--- src/rtl/kd_tree_sequencer.sv ---
// rtl/kd_tree_sequencer.sv - drives a k-d tree build: tree reset, center fill from memory, sort handshake
// Optional watchdog and ERR state: define KD_TREE_SEQ_TIMEOUT_EN.
module kd_tree_sequencer #(
    parameter int COMMAND_SIZE   = 5,
    parameter int DATA_SIZE      = 24,
    parameter int ADDR_W         = 5,
    parameter int TIMEOUT_CYCLES = 4096
) (
    input  logic                    clk,
    input  logic                    reset,
    input  logic                    start,
    output logic                    mem_rd_en,
    output logic [ADDR_W-1:0]       mem_addr,
    input  logic [DATA_SIZE-1:0]    mem_rdata,
    output logic [COMMAND_SIZE-1:0] cmd_to_root,
    output logic [DATA_SIZE-1:0]    data_to_root,
    input  logic [COMMAND_SIZE-1:0] cmd_from_root,
    output logic                    busy,
    output logic                    done,
    output logic                    error
);

    localparam logic [COMMAND_SIZE-1:0] CMD_NOP           = COMMAND_SIZE'(5'h00);
    localparam logic [COMMAND_SIZE-1:0] CMD_RST           = COMMAND_SIZE'(5'h1f);
    localparam logic [COMMAND_SIZE-1:0] CMD_RST_DONE      = COMMAND_SIZE'(5'h1e);
    localparam logic [COMMAND_SIZE-1:0] CMD_CENTER_FILL   = COMMAND_SIZE'(5'h01);
    localparam logic [COMMAND_SIZE-1:0] CMD_FILL_DONE     = COMMAND_SIZE'(5'h05);
    localparam logic [COMMAND_SIZE-1:0] CMD_START_SORTING = COMMAND_SIZE'(5'h09);
    localparam logic [COMMAND_SIZE-1:0] CMD_VALID_SORT    = COMMAND_SIZE'(5'h0f);

    if (TIMEOUT_CYCLES < 2) begin : g_timeout_range
        $error("kd_tree_sequencer: TIMEOUT_CYCLES must be at least 2");
    end

    typedef enum logic [2:0] {
        S_IDLE,
        S_RST_TREE,
        S_FILL,
        S_SORT_START,
        S_SORT_WAIT,
        S_FINISH
`ifdef KD_TREE_SEQ_TIMEOUT_EN
        , S_ERR
`endif
    } state_t;

    state_t                    state_q, state_d;
    logic [COMMAND_SIZE-1:0]   cmd_q, cmd_d;
    logic [DATA_SIZE-1:0]      data_q, data_d;
    logic                      rd_en_q, rd_en_d;
    logic [ADDR_W-1:0]         addr_q, addr_d;
    logic                      busy_q, busy_d;
    logic                      done_q, done_d;
    logic                      error_q, error_d;
    logic                      rd_valid_q;
    logic                      sort_seen_q, sort_seen_d;

`ifdef KD_TREE_SEQ_TIMEOUT_EN
    localparam int WD_W = $clog2(TIMEOUT_CYCLES + 1);
    localparam logic [WD_W-1:0] WD_LAST = WD_W'(TIMEOUT_CYCLES - 1);
    logic [WD_W-1:0] wd_q, wd_d;
    logic            wd_counting;
`endif

    always_comb begin
        state_d     = state_q;
        cmd_d       = CMD_NOP;
        data_d      = '0;
        rd_en_d     = 1'b0;
        addr_d      = addr_q;
        busy_d      = 1'b0;
        done_d      = 1'b0;
        error_d     = 1'b0;
        sort_seen_d = (state_q == S_SORT_START) && (cmd_from_root == CMD_VALID_SORT);

        case (state_q)
            S_IDLE:       if (start) state_d = S_RST_TREE;
            S_RST_TREE:   if (cmd_from_root == CMD_RST_DONE) state_d = S_FILL;
            S_FILL:       if (cmd_from_root == CMD_FILL_DONE) state_d = S_SORT_START;
            S_SORT_START: state_d = S_SORT_WAIT;
            // valid_sort seen during SORT_START is remembered so SORT_WAIT still lasts one cycle
            S_SORT_WAIT:  if (cmd_from_root == CMD_VALID_SORT || sort_seen_q) state_d = S_FINISH;
            S_FINISH:     state_d = S_IDLE;
`ifdef KD_TREE_SEQ_TIMEOUT_EN
            S_ERR:        state_d = S_ERR;
`endif
            default:      state_d = S_IDLE;
        endcase

`ifdef KD_TREE_SEQ_TIMEOUT_EN
        wd_counting = (state_q == S_RST_TREE) || (state_q == S_FILL) || (state_q == S_SORT_WAIT);
        if (wd_counting && state_d == state_q && wd_q == WD_LAST) state_d = S_ERR;
        wd_d = (wd_counting && state_d == state_q) ? wd_q + 1'b1 : '0;
`endif

        // outputs are registered, so they are decoded from the state being entered
        case (state_d)
            S_RST_TREE: begin
                cmd_d  = CMD_RST;
                busy_d = 1'b1;
            end
            S_FILL: begin
                rd_en_d = 1'b1;
                busy_d  = 1'b1;
                addr_d  = (state_q == S_FILL) ? addr_q + 1'b1 : '0;
                if (state_q == S_FILL && rd_valid_q) begin
                    cmd_d  = CMD_CENTER_FILL;
                    data_d = mem_rdata;
                end
            end
            S_SORT_START: begin
                cmd_d  = CMD_START_SORTING;
                busy_d = 1'b1;
            end
            S_SORT_WAIT:  busy_d = 1'b1;
            S_FINISH: begin
                busy_d = 1'b1;
                done_d = 1'b1;
            end
`ifdef KD_TREE_SEQ_TIMEOUT_EN
            S_ERR:        error_d = 1'b1;
`endif
            default: ;
        endcase
    end

    always_ff @(posedge clk) begin
        if (reset) begin
            state_q     <= S_IDLE;
            cmd_q       <= CMD_NOP;
            data_q      <= '0;
            rd_en_q     <= 1'b0;
            addr_q      <= '0;
            busy_q      <= 1'b0;
            done_q      <= 1'b0;
            error_q     <= 1'b0;
            rd_valid_q  <= 1'b0;
            sort_seen_q <= 1'b0;
        end else begin
            state_q     <= state_d;
            cmd_q       <= cmd_d;
            data_q      <= data_d;
            rd_en_q     <= rd_en_d;
            addr_q      <= addr_d;
            busy_q      <= busy_d;
            done_q      <= done_d;
            error_q     <= error_d;
            rd_valid_q  <= rd_en_q;
            sort_seen_q <= sort_seen_d;
        end
    end

`ifdef KD_TREE_SEQ_TIMEOUT_EN
    always_ff @(posedge clk) begin
        if (reset) wd_q <= '0;
        else       wd_q <= wd_d;
    end
`endif

    assign mem_rd_en    = rd_en_q;
    assign mem_addr     = addr_q;
    assign cmd_to_root  = cmd_q;
    assign data_to_root = data_q;
    assign busy         = busy_q;
    assign done         = done_q;
    assign error        = error_q;

endmodule

--- config.mk ---
export PLATFORM = asap7
export DESIGN_NAME = kd_tree_sequencer
export DESIGN_NICKNAME = d
export VERILOG_FILES = /design/src/rtl/kd_tree_sequencer.sv
export SDC_FILE = /design/constraint.sdc
export NUM_CORES = 1
export LEC_CHECK = 0
export BUFFER_PORTS_ARGS = -buffer_cell BUFx2_ASAP7_75t_R
export CAP_MARGIN = 25
export CORE_MARGIN = 1
export CORE_UTILIZATION = 45
export CORNER = TC
export CTS_CLUSTER_DIAMETER = 8
export DETAILED_ROUTE_END_ITERATION = 16
export PLACE_DENSITY = 0.77
export SYNTH_ARGS = -nofsm -noshare
export SYNTH_HDL_FRONTEND = slang
export SYNTH_SLANG_ARGS = --single-unit
--- constraint.sdc ---
# times in ps, capacitances in fF
create_clock -name clk -period 305 [get_ports clk]
set_input_delay 61 -clock clk [delete_from_list [all_inputs] [get_ports clk]]
set_output_delay 61 -clock clk [all_outputs]
set_load 10 [all_outputs]
==> metrics list, run 1 <==
- TritonCTS Sinks: 40
- The first detailed-routing pass took 2 iterations.
- Share of the cycle needed by the critical path after routing: 0.965
- Final number of hold-violating endpoints: 0
- Top achievable clock speed: around 3400 MHz
- Fraction of the yosys area taken by sequential cells: 0.498
* Logic gate share of total power: 0.101
* Worst hold-check path type: input pin to flop
- In this run the critical register-to-register path is captured at data_to_root[0].
- The max-slew violation count is 0.
* Hold bufs inserted after CTS: 0
- By startpoint and endpoint, the worst setup path is classified as flop to flop.
- Drt total wl: between 300 and 400 microns
- Global-route usage over all layers: 0.0561
- Number of global-route vias before repair: between 1000 and 1500
* Worst R2R Path Depth: 6
* CP Launch Type: flop
- Of the post-synthesis cell area, the dominant cell type holds 0.498.
* Critical Path End Type: flop
- The final layout contains between 200 and 300 nets.
* Core Region: a little over 50 sq um
* Library cell used as clock root buffer: BUFx2
* Fraction of power spent switching nets: 0.244
- The analysis attributes to cell leakage a power of approximately 0.033 uW.
- Detailed-route via count: ~1500
- Maximum clock skew at final layout: just over 4 ps
* Worst max-slew margin expressed relative to the limit: 0.810
- 70 I/O pins were placed.
* Global route total overflow: 0
* DRC violations left: 0
- Counting tap cells, the placed design contains a total of 295 instances.
* Final cell count without fillers: 303
* TritonCTS clock tree: done
- Detail Placement HPWL: about 320 microns
- Measured slew at the worst slew-check pin: 60.8 ps
- In this run the worst path has a maximum fanout of 12.
- Leaving out fill and tap cells, the most frequent cell in the layout is BUFx2.
- Entering global routing, the biggest net connects 13 pins.
- Clock buffer count from CTS: 5
- The initialized floorplan defines 26 standard-cell rows.
* M4 routed wirelength: roughly 41 microns
- Post-synthesis instance area: around 23 sq um
- Most used cells in the layout excluding fill and tap cells: BUFx2 (74), INVx1 (44), DFFHQNx1 (40)
- For this configuration, the core starts out at a cell density of 0.464.
- Across the VDD grid, the largest voltage drop is between 0.0015 and 0.002 V.
- Of the total power, the clock network draws 0.312.
* Clock latency reported for the late side of the worst-skew pair: 52 ps
* Final setup vio count: 0
* Reg-to-reg slack, setup: around 11 ps
- Setup Fix Bufs, Post-CTS: 0
- Synthesis produced a netlist with a net count of ~200.
- M3 Routed Length: 150 microns
* Cell taking the most area after synthesis: DFFHQNx1
- Mean instance size in the synthesized netlist: about 0.14 sq um
- Maximum buffer depth of the clock tree: 2
* Synthesized flop and latch total: 40
* Internal power contribution: around 200 uW
* First-pass GRT wire length: just over 600 microns
- The flow ran to the end, and the final reports show no timing, DRC or antenna violations.
- The first routing iteration left 20 violations.
- In the final layout, the share of cells above drive strength 1 is 0.514.
- In this run the worst setup path terminates at data_to_root[0].
* Post-Synthesis Cells: between 150 and 200
- Share of total power in sequential cells: 0.587
- Net switching power figure: between 60 and 70 uW
- Routed length on M2: ~160 microns
- Data required time of the worst path: approximately 350 ps
- Number of port buffers: 68
- Max H-tree Level: 2
- Number of filler instances in the final layout: about 270
- Synth cell types: 28
- In this run the vertical extent of the chip is between 9 and 10 microns.
- Reg2Reg Launch Point: state_q[0]
* Warning count from the yosys run: 1
* Average routed wire per standard cell: about 1.2 microns
- Unrepaired setup endpoints after global routing: no
- P&R area growth vs syn: 31.4%
- Clock transition at path regs: about 36 ps
- Data arrives at the worst endpoint at around 340 ps.
* Routed via count divided by cell count: 5.04
* Total power after layout: approximately 270 uW
- Number of diodes: 0
- Power density normalized to cell area: 8660 nW/um^2
* Routability Congestion: approximately 0.49
- Once the clock tree was built, the resizer swapped 0 gates to a different size.
- Post-route setup TNS: 0 ps
- Counting I/O delays and the setup requirement, the final critical path takes approximately 300 ps.
* Die Footprint: 84.9 sq um
- In the post-synthesis netlist, the biggest area contributors are DFFHQNx1 (50%), AND2x4 (12%), INVx1 (8.2%).
* Horizontal extent of the die: just over 9 microns
- Start point of the critical path: state_q[0]
* Antenna-violating nets left: 0
- Max Cap Viol: 0
[state kept, by name (all words and copies together) (netlist names)]
signal and flops:
mem_addr 5, busy 1, mem_rd_en 1, rd_valid_q 1
state_q 3, sort_seen_q 1, done 1, cmd_to_root 3
data_to_root 24
[power groups by stage]
| stage | sequential, uW | combinational [uW] | clock, uW |
|---|---|---|---|
| finish | 156 | 26.8 | 83.2 |
| global route | 156 | 27.7 | 89.8 |
| CTS | 156 | 26.9 | 85.1 |
| detailed placement | 163 | 26.9 | 0 |
| global placement | 163 | 26.7 | 0 |
| floorplan | 163 | 16.0 | 0 |
[worst min-delay path by stage]
| stage | startpoint | to | slack [ps] | cells past startpoint |
|---|---|---|---|---|
| after floorplan | mem_rd_en | rd_valid_q | 52 | 1 |
| after global placement | mem_rd_en | rd_valid_q | 58 | 1 |
| after detailed placement | mem_rd_en | rd_valid_q | 57 | 1 |
| after CTS | mem_rdata[20] | data_to_root[20] | 20 | 2 |
| after global routing | mem_rdata[6] | data_to_root[6] | 17 | 2 |
| final | mem_rdata[20] | data_to_root[20] | 21 | 2 |
[cell type report]
type	count	area, sq um	share of cell area
flip-flops and latches	40	11.7	0.379
multi-input cells	77	8.63	0.281
repair buffers	81	6.27	0.204
inverters	44	1.92	0.0626
well taps	52	1.52	0.0493
clock buffers	7	0.642	0.0209
clock inverters	1	0.0729	0.00237
tie cells	1	0.0437	0.00142
[worst max-delay path, cell delays in order (launching register included)]
cell,delay (ps)
DFFHQNx1,74
OR5x1,54
NAND2x1,23
AND3x1,31
AND4x2,46
BUFx6f,29
AND2x2,23
[synth_stat cells (all sizes together)]
cell type	instances
AND3	4
AND2	27
OR2	3
AOI21	2
AND4	4
AO21	2
AOI221	1
OAI21	4
INV	44
OR3	8
NOR2	7
DFFHQN	40
OA211	2
OR4	3
OA21	2
TIELO	1
XNOR2	1
NAND2	6
BUF	9
OR5	1
[metal layers]
layer  up-vias  GRT usage  part of all wire
M7           -          0                 0
M6           0          0                 0
M5           0     0.0283             0.064
M4          29     0.0319              0.11
M3          90     0.0926              0.40
M2         747      0.126              0.43
M1         661          -                 -
[metrics by stage]
step           hold slack [ps]  worst slack [ps]  utilization  instance area [sq um]
2_1_floorplan             52.5              2.95            -                   23.4
3_3_place_gp              57.9             -7.48        0.596                   30.0
3_5_place_dp              57.1             -11.8        0.596                   30.0
4_1_cts                   19.9              10.5        0.610                   30.8
5_1_grt                   16.7              2.18        0.610                   30.8
6_report                  21.2              10.8        0.610                   30.8
[logic make-up (layout without fill, tap and decap cells)]
logic type / Yosys count / in the layout / share of synthesized area
AOI/OAI and AO/OA: 13 / 13 / 0.0648
xor gates and xnor gates: 1 / 1 / 0.00685
buffers and inverters: 53 / 133 / 0.131
DFF: 40 / 40 / 0.498
other: 1 / 1 / 0.00187
and+or+nand+nor: 63 / 63 / 0.297
No activity file was read; power rests on OpenSTA's default activity.
==> run 2, diff against run 1 <==
--- a/config.mk
+++ b/config.mk
@@ -7,12 +7,14 @@
 export LEC_CHECK = 0
 export BUFFER_PORTS_ARGS = -buffer_cell BUFx2_ASAP7_75t_R
 export CAP_MARGIN = 25
+export CORE_ASPECT_RATIO = 0.7
 export CORE_MARGIN = 1
 export CORE_UTILIZATION = 45
 export CORNER = TC
 export CTS_CLUSTER_DIAMETER = 8
 export DETAILED_ROUTE_END_ITERATION = 16
 export PLACE_DENSITY = 0.77
+export SETUP_SLACK_MARGIN = 50.0
 export SYNTH_ARGS = -nofsm -noshare
 export SYNTH_HDL_FRONTEND = slang
 export SYNTH_SLANG_ARGS = --single-unit
==> run 2 against run 1 <==
Compared with the run above: fmax increased by 4.5%; die area increased by 0.54%; global-route usage up 0.60 points; clock skew rose by 0.96 ps; sequential share of layout area shrank 1.5 points; via count grew 6.9%; wire length is 12% higher; final cell count increased by 0.66%; count of clock-buffer cells in the layout did not move; critical endpoint is now data_to_root[2].
==> metrics list, run 2 (synthesis results as in run 1) <==
- Number of global-route vias before repair: 1522 (+6.0%)
- The first-iteration detailed-routing DRC count was 37 (+85%).
- Average routed wire per standard cell: 1.38 microns (+11%)
- TritonCTS built the clock tree.
* Maximum clock skew at final layout: 4.98 ps (+0.958 ps)
- Die Footprint: 85.3 sq um (+0.54%)
* Endpoint of the worst-slack reg-to-reg timing path: data_to_root[2]
- The total setup violations reported at the end of the flow was 0 (unchanged).
- Area used by sequential logic in the layout: 11.7 sq um (+0.13%)
- The floorplan core area is 51.0 sq um (+1.2%).
- Unrepaired setup endpoints after global routing: yes
- Net count, final: 292 (+3.5%)
- The worst setup path is captured at a flop.
* Share of the cycle needed by the critical path after routing: 0.924 (-0.0411)
* Measured slew at the worst slew-check pin: 54.8 ps (-6.01 ps)
- Result of the run: complete, no violations
- Max H-tree Level: 2 (unchanged)
- Worst R2R Path Depth: 6 (unchanged)
- Routability Congestion: 0.544 (+10%)
- The worst hold path begins at mem_rdata[9].
- The number of clock buffers inserted by TritonCTS is 5 (unchanged).
* Number of core rows: 22 (-15%)
* DRC violations left: 0 (unchanged)
- The final critical path time including I/O delays and setup came to 282 ps (-12.5 ps).
- The die outline width came to 10.6 microns (+15%).
* Arrival @ worst endpoint: 325 ps (-10 ps)
- The total of max-cap violations was 0 (unchanged).
- Top achievable clock speed: 3550 MHz (+4.5%)
* Clock transition at path regs: 39 ps (+4 ps)
- The final total power came to 302 uW (+13%).
- Antenna-violating nets left: 0 (unchanged)
- Relative to the synthesized area, the layout overhead comes to 36.8%.
* Clock latency reported for the late side of the worst-skew pair: 54 ps (+2 ps)
- The maximum ir drop on the vdd rail came to 0.00353 V (+100%).
- CP Launch Type: flop
* Boundary Pins: 70 (unchanged)
- The final total negative setup slack was 0 ps (unchanged).
* Number of filler instances in the final layout: 268 (-1.1%)
- The hold violation total from the final report is 0 (unchanged).
* Number of port buffers: 68 (unchanged)
- Reg-to-reg slack, setup: 23 ps (+13 ps)
* Multi-input gate area: 8.78 sq um (+1.7%)
- The max-slew violation count is 0 (unchanged).
- Most common cell after layout, fill and taps aside: BUFx2
- The worst endpoint required time is 349 ps (+3 ps).
- Worst max-slew margin expressed relative to the limit: 0.829 (+0.0188)
- The number of iterations in the first detailed-routing pass came to 3 (+1).
- Number of diodes: 0 (unchanged)
* Most used cells in the layout excluding fill and tap cells: BUFx2 (73), INVx1 (43), DFFHQNx1 (39)
- Share of the core filled with cells: 0.628 (+0.0179)
- LEAKAGE: 0.0357 uW (+9.5%)
- Detail Placement HPWL: 338 microns (+6.2%)
- The worst register-to-register path begins at state_q[0].
* Drt total wl: 422 microns (+12%)
* Power density normalized to cell area: 9420 nW/um^2 (+8.8%)
- The largest fanout on the critical path is 8 (-4).
* Maximum number of pins on one net before global-route repair: 14 (+1)
- Library cell used as clock root buffer: BUFx2
- Global route total overflow: 0 (unchanged)
- TritonCTS Sinks: 40 (unchanged)
* Fraction of final layout cells with drive strength greater than 1: 0.552 (+0.0378)
- Detailed-route via count: 1632 (+6.9%)
- Initial core utilization: 0.459 (-0.00531)
* Routed via count divided by cell count: 5.35 (+6.2%)
* Crit Path Category: flop to flop
* Vertical die dimension: 8.04 microns (-13%)
- The global router's overall resource usage came to 0.0621 (+0.00602).
- The number of cells on the worst hold path came to 2 (unchanged).
- First-pass GRT wire length: 662 microns (+8.0%)
- Hold Path Sink: data_to_root[9]
- The buffer levels on the longest clock path came to 2 (unchanged).
* Worst hold-check path type: input pin to flop
- The number of flip-flops under the largest register name came to 24 (unchanged).
[run 2: cell count changes in the layout (fill, tap and decap cells not counted), sizes merged]
| cell | before | now |
|---|---|---|
| BUF | 88 | 98 |
[run 2: worst max-delay path by stage]
| stage | startpoint | endpoint | slack [ps] | depth (start not counted) |
|---|---|---|---|---|
| after floorplan | cmd_from_root[3] | data_to_root[10] | 6 | 8 |
| after global placement | cmd_from_root[3] | data_to_root[15] | -9 | 8 |
| after detailed placement | cmd_from_root[3] | data_to_root[15] | -13 | 8 |
| after CTS | state_q[0] | data_to_root[1] | 23 | 6 |
| after global routing | state_q[0] | data_to_root[3] | 16 | 6 |
| final | state_q[0] | data_to_root[2] | 23 | 6 |
[run 2: repair_timing]
action,CTS,global route
pin swaps,15,8
gates resized for setup,8,1
endpoints found under the setup margin,32,34
hold buffers,0,0
setup buffers,7,3
[run 2: critical path, cell delays in order, from the launching register on]
cell      delay, ps
DFFHQNx1         67
OR5x1            52
NAND2x1          19
AND3x2           34
AND4x2           50
BUFx6f           27
AND2x2           21
[run 2: final cells by class]
class | instances | area share
inverters | 44 | 0.0605
clock inverters | 1 | 0.00228
flip-flops and latches | 40 | 0.365
repair buffers | 91 | 0.226
tie cells | 1 | 0.00137
clock buffers | 7 | 0.0314
well taps | 44 | 0.0401
multi-input cells | 77 | 0.274
[run 2: where the power goes]
part | internal, uW | total (uW) | switching [uW]
clock | 64.2 | 117 | 52.9
sequential | 155 | 156 | 0.722
combinational | 12.1 | 28.7 | 16.6
[run 2: metal layers]
| metal | routed length, microns | share of wire | track usage | vias up |
|---|---|---|---|---|
| M1 | - | - | - | 681 |
| M2 | 150 | 0.36 | 0.131 | 791 |
| M3 | 181 | 0.43 | 0.104 | 115 |
| M4 | 56 | 0.13 | 0.0383 | 45 |
| M5 | 33 | 0.078 | 0.0374 | 0 |
| M6 | 0 | 0 | 0 | 0 |
| M7 | 0 | 0 | 0 | - |
[run 2: through the flow]
step | hold slack, ps | cells | area (sq um) | worst slack [ps]
3_5_place_dp | 55.4 | 287 | 29.8 | -12.8
3_3_place_gp | 54.3 | 287 | 29.8 | -8.61
5_1_grt | 12.2 | 305 | 32.0 | 15.5
2_1_floorplan | 52.5 | 171 | 23.6 | 6.47
6_report | 16.9 | 305 | 32.0 | 23.3
4_1_cts | 15.4 | 302 | 31.8 | 23.4
==> run 3, diff against run 2 <==
--- a/config.mk
+++ b/config.mk
@@ -11,8 +11,10 @@
 export CORE_MARGIN = 1
 export CORE_UTILIZATION = 45
 export CORNER = TC
+export CTS_BUF_LIST = BUFx8_ASAP7_75t_R
 export CTS_CLUSTER_DIAMETER = 8
 export DETAILED_ROUTE_END_ITERATION = 16
+export HOLD_SLACK_MARGIN = 3.0
 export PLACE_DENSITY = 0.77
 export SETUP_SLACK_MARGIN = 50.0
 export SYNTH_ARGS = -nofsm -noshare
==> run 3 against run 2 <==
Compared with the run above: die area is the same; worst hold slack gained 13 ps; wire length shrank 1.9%; final area shrank 0.55%; non-clock buffer count shrank 2; power shrank 0.35%; via count shrank 3.2%; setup slack gained 5.1 ps; critical path depth grew 1; final cell count shrank 0.66%; core utilization shrank 0.34 points; critical path type unchanged; largest power group unchanged.
==> metrics list, run 3 (synthesis results as in run 1) <==
- STA classifies the critical path startpoint as a flop.
- Share of the cycle needed by the critical path after routing: 0.907 (-0.0166)
- The max-slew violation count is 0 (unchanged).
- The power density over cell area came to 9440 nW/um^2 (+0.20%).
- Routability Congestion: 0.544 (unchanged)
- Final setup vio count: 0 (unchanged)
- Average routed wire per standard cell: 1.37 microns (-1.2%)
* Boundary Pins: 70 (unchanged)
- The transition time at the pin with the least slew margin was 59.3 ps (+4.55 ps).
* GR Layer Usage M3: 0.103 (-0.000364)
* Initial detailed-routing violation count: 31 (-16%)
- TritonCTS clock tree: done
* Max Cap Viol: 0 (unchanged)
- The flow ran to the end, and the final reports show no timing, DRC or antenna violations.
- P&R area growth vs syn: 36.1%
* Initial core utilization: 0.459 (unchanged)
- Fraction of final layout cells with drive strength greater than 1: 0.544 (-0.00732)
- Post-route setup TNS: 0 ps (unchanged)
* Number of diodes: 0 (unchanged)
* Vertical die dimension: 8.04 microns (unchanged)
* Clock period minus final worst setup slack: 277 ps (-5.07 ps)
- The setup path with the least slack is of type flop to flop.
- The static leakage is 0.0352 uW (-1.4%).
- Clock buffer count from CTS: 5 (unchanged)
- Maximum clock skew at final layout: 2.71 ps (-2.28 ps)
- Final number of hold-violating endpoints: 0 (unchanged)
- In this run the most used layer during global routing was M2.
- Share of the core filled with cells: 0.625 (-0.00343)
- The clock transition time at the flip-flop clock pins of the worst setup and hold paths is 17 ps (-22 ps).
- Global-route usage over all layers: 0.0616 (-0.000503)
- Antenna-violating nets left: 0 (unchanged)
- The final layout net count came to 290 (-0.68%).
- Worst max-slew margin expressed relative to the limit: 0.815 (-0.0142)
- Leaving out fill and tap cells, the most frequent cell in the layout is BUFx2.
- The die outline width was 10.6 microns (unchanged).
* Drt total wl: 414 microns (-1.9%)
- The count of clock tree sinks was 40 (unchanged).
- The maximum number of pins on one net before global-route repair came to 14 (unchanged).
- Max H-tree Level: 2 (unchanged)
* Unrepaired setup endpoints after global routing: yes
- The final routed DRC violation total came to 0 (unchanged).
- The remaining global-route overflow came to 0 (unchanged).
* Worst hold-check path type: input pin to flop
- The count of standard-cell rows is 22 (unchanged).
- Max FFs per register: 24 (unchanged)
* M4 track demand over resource: 0.0383 (unchanged)
* Highest net fanout along the worst path: 8 (unchanged)
- Arrival @ worst endpoint: 313 ps (-12 ps)
* Clock latency reported for the late side of the worst-skew pair: 48 ps (-6 ps)
- STA classifies the critical path endpoint as a flop.
* Routed via count divided by cell count: 5.21 (-2.5%)
- The HPWL after detailed placement is 338 microns (unchanged).
- Detailed-route via count: 1580 (-3.2%)
- The worst endpoint required time is 342 ps (-7 ps).
* Library cell used as clock root buffer: BUFx8
- Hold WS: 29.8 ps (+12.9 ps)
- Number of optimization iterations in the first detailed-route pass: 2 (-1)
- Worst supply voltage drop on vdd: 0.00336 V (-4.8%)
- The number of global-route vias before repair came to 1513 (-0.59%).
- The area of the die came to 85.3 sq um (unchanged).
- Core Region: 51.0 sq um (unchanged)
- Post-placement cell area: 29.8 sq um (unchanged)
- M2 track utilization from global routing: 0.130 (-0.000871)
- The first-pass GRT wire length was 662 microns (unchanged).
* Post-route design area: 31.9 sq um (-0.55%)
* Number of port buffers: 68 (unchanged)
- Most used cells in the layout excluding fill and tap cells: BUFx2 (68), INVx1 (43), DFFHQNx1 (40)
- Total power after layout: 301 uW (-0.35%)
* Maximum buffer depth of the clock tree: 2 (unchanged)
* Top achievable clock speed: 3610 MHz (+1.8%)
[run 3: cell count changes in the layout (fill, tap and decap cells not counted), sizes merged]
cell | previous run | this run
BUF | 98 | 94
INV | 45 | 47
[run 3: where the power goes]
group,leakage [uW],total (uW),switching [uW],internal (uW)
registers,0.00879,158,0.708,157
clock network,0.00142,114,54.8,59.6
logic,0.0250,28.6,16.5,12.1
[run 3: worst paths after layout]
| check | from | end | slack, ps | cells past startpoint |
|---|---|---|---|---|
| worst min register to register | mem_rd_en | rd_valid_q | 56 | 1 |
| worst min-delay path | mem_rdata[9] | data_to_root[9] | 30 | 2 |
| worst max-delay path | state_q[1] | data_to_root[1] | 28 | 7 |
| worst max register to register | state_q[1] | data_to_root[1] | 28 | 7 |
[run 3: through the flow]
stage	setup WS, ps	cells
detailed placement	-12.8	287
floorplan	6.47	171
finish	28.4	303
global placement	-8.61	287
CTS	28.1	301
global route	19.9	303
[run 3: worst max-delay path: stages, from the launching register on]
cell	delay (ps)
DFFHQNx1	65
BUFx3	26
OR3x1	19
OR4x2	23
AND3x2	33
AND4x2	50
BUFx6f	27
AND2x2	21
[run 3: cell type report]
| class | instances | area (sq um) |
|---|---|---|
| Fill cell | 270 | 19.1 |
| Sequential cell | 40 | 11.7 |
| Multi-Input combinational cell | 77 | 8.78 |
| Timing Repair Buffer | 89 | 7.06 |
| Inverter | 44 | 1.94 |
| Tap cell | 44 | 1.28 |
| Clock buffer | 5 | 0.875 |
| Clock inverter | 3 | 0.219 |
| Tie cell | 1 | 0.0437 |
[run 3: routing by layer]
metal | wire (microns) | up-vias
M7 | 0 | -
M3 | 176 | 115
M4 | 56 | 45
M5 | 32 | 0
M2 | 149 | 743
M1 | - | 677
M6 | 0 | 0
[run 3: timing repair]
item,in CTS,in global routing
setup buffers,6,2
gates resized for setup,8,0
hold endpoints to repair,0,0
hold buffers,0,0
endpoints found under the setup margin,31,32
pin swaps,15,9
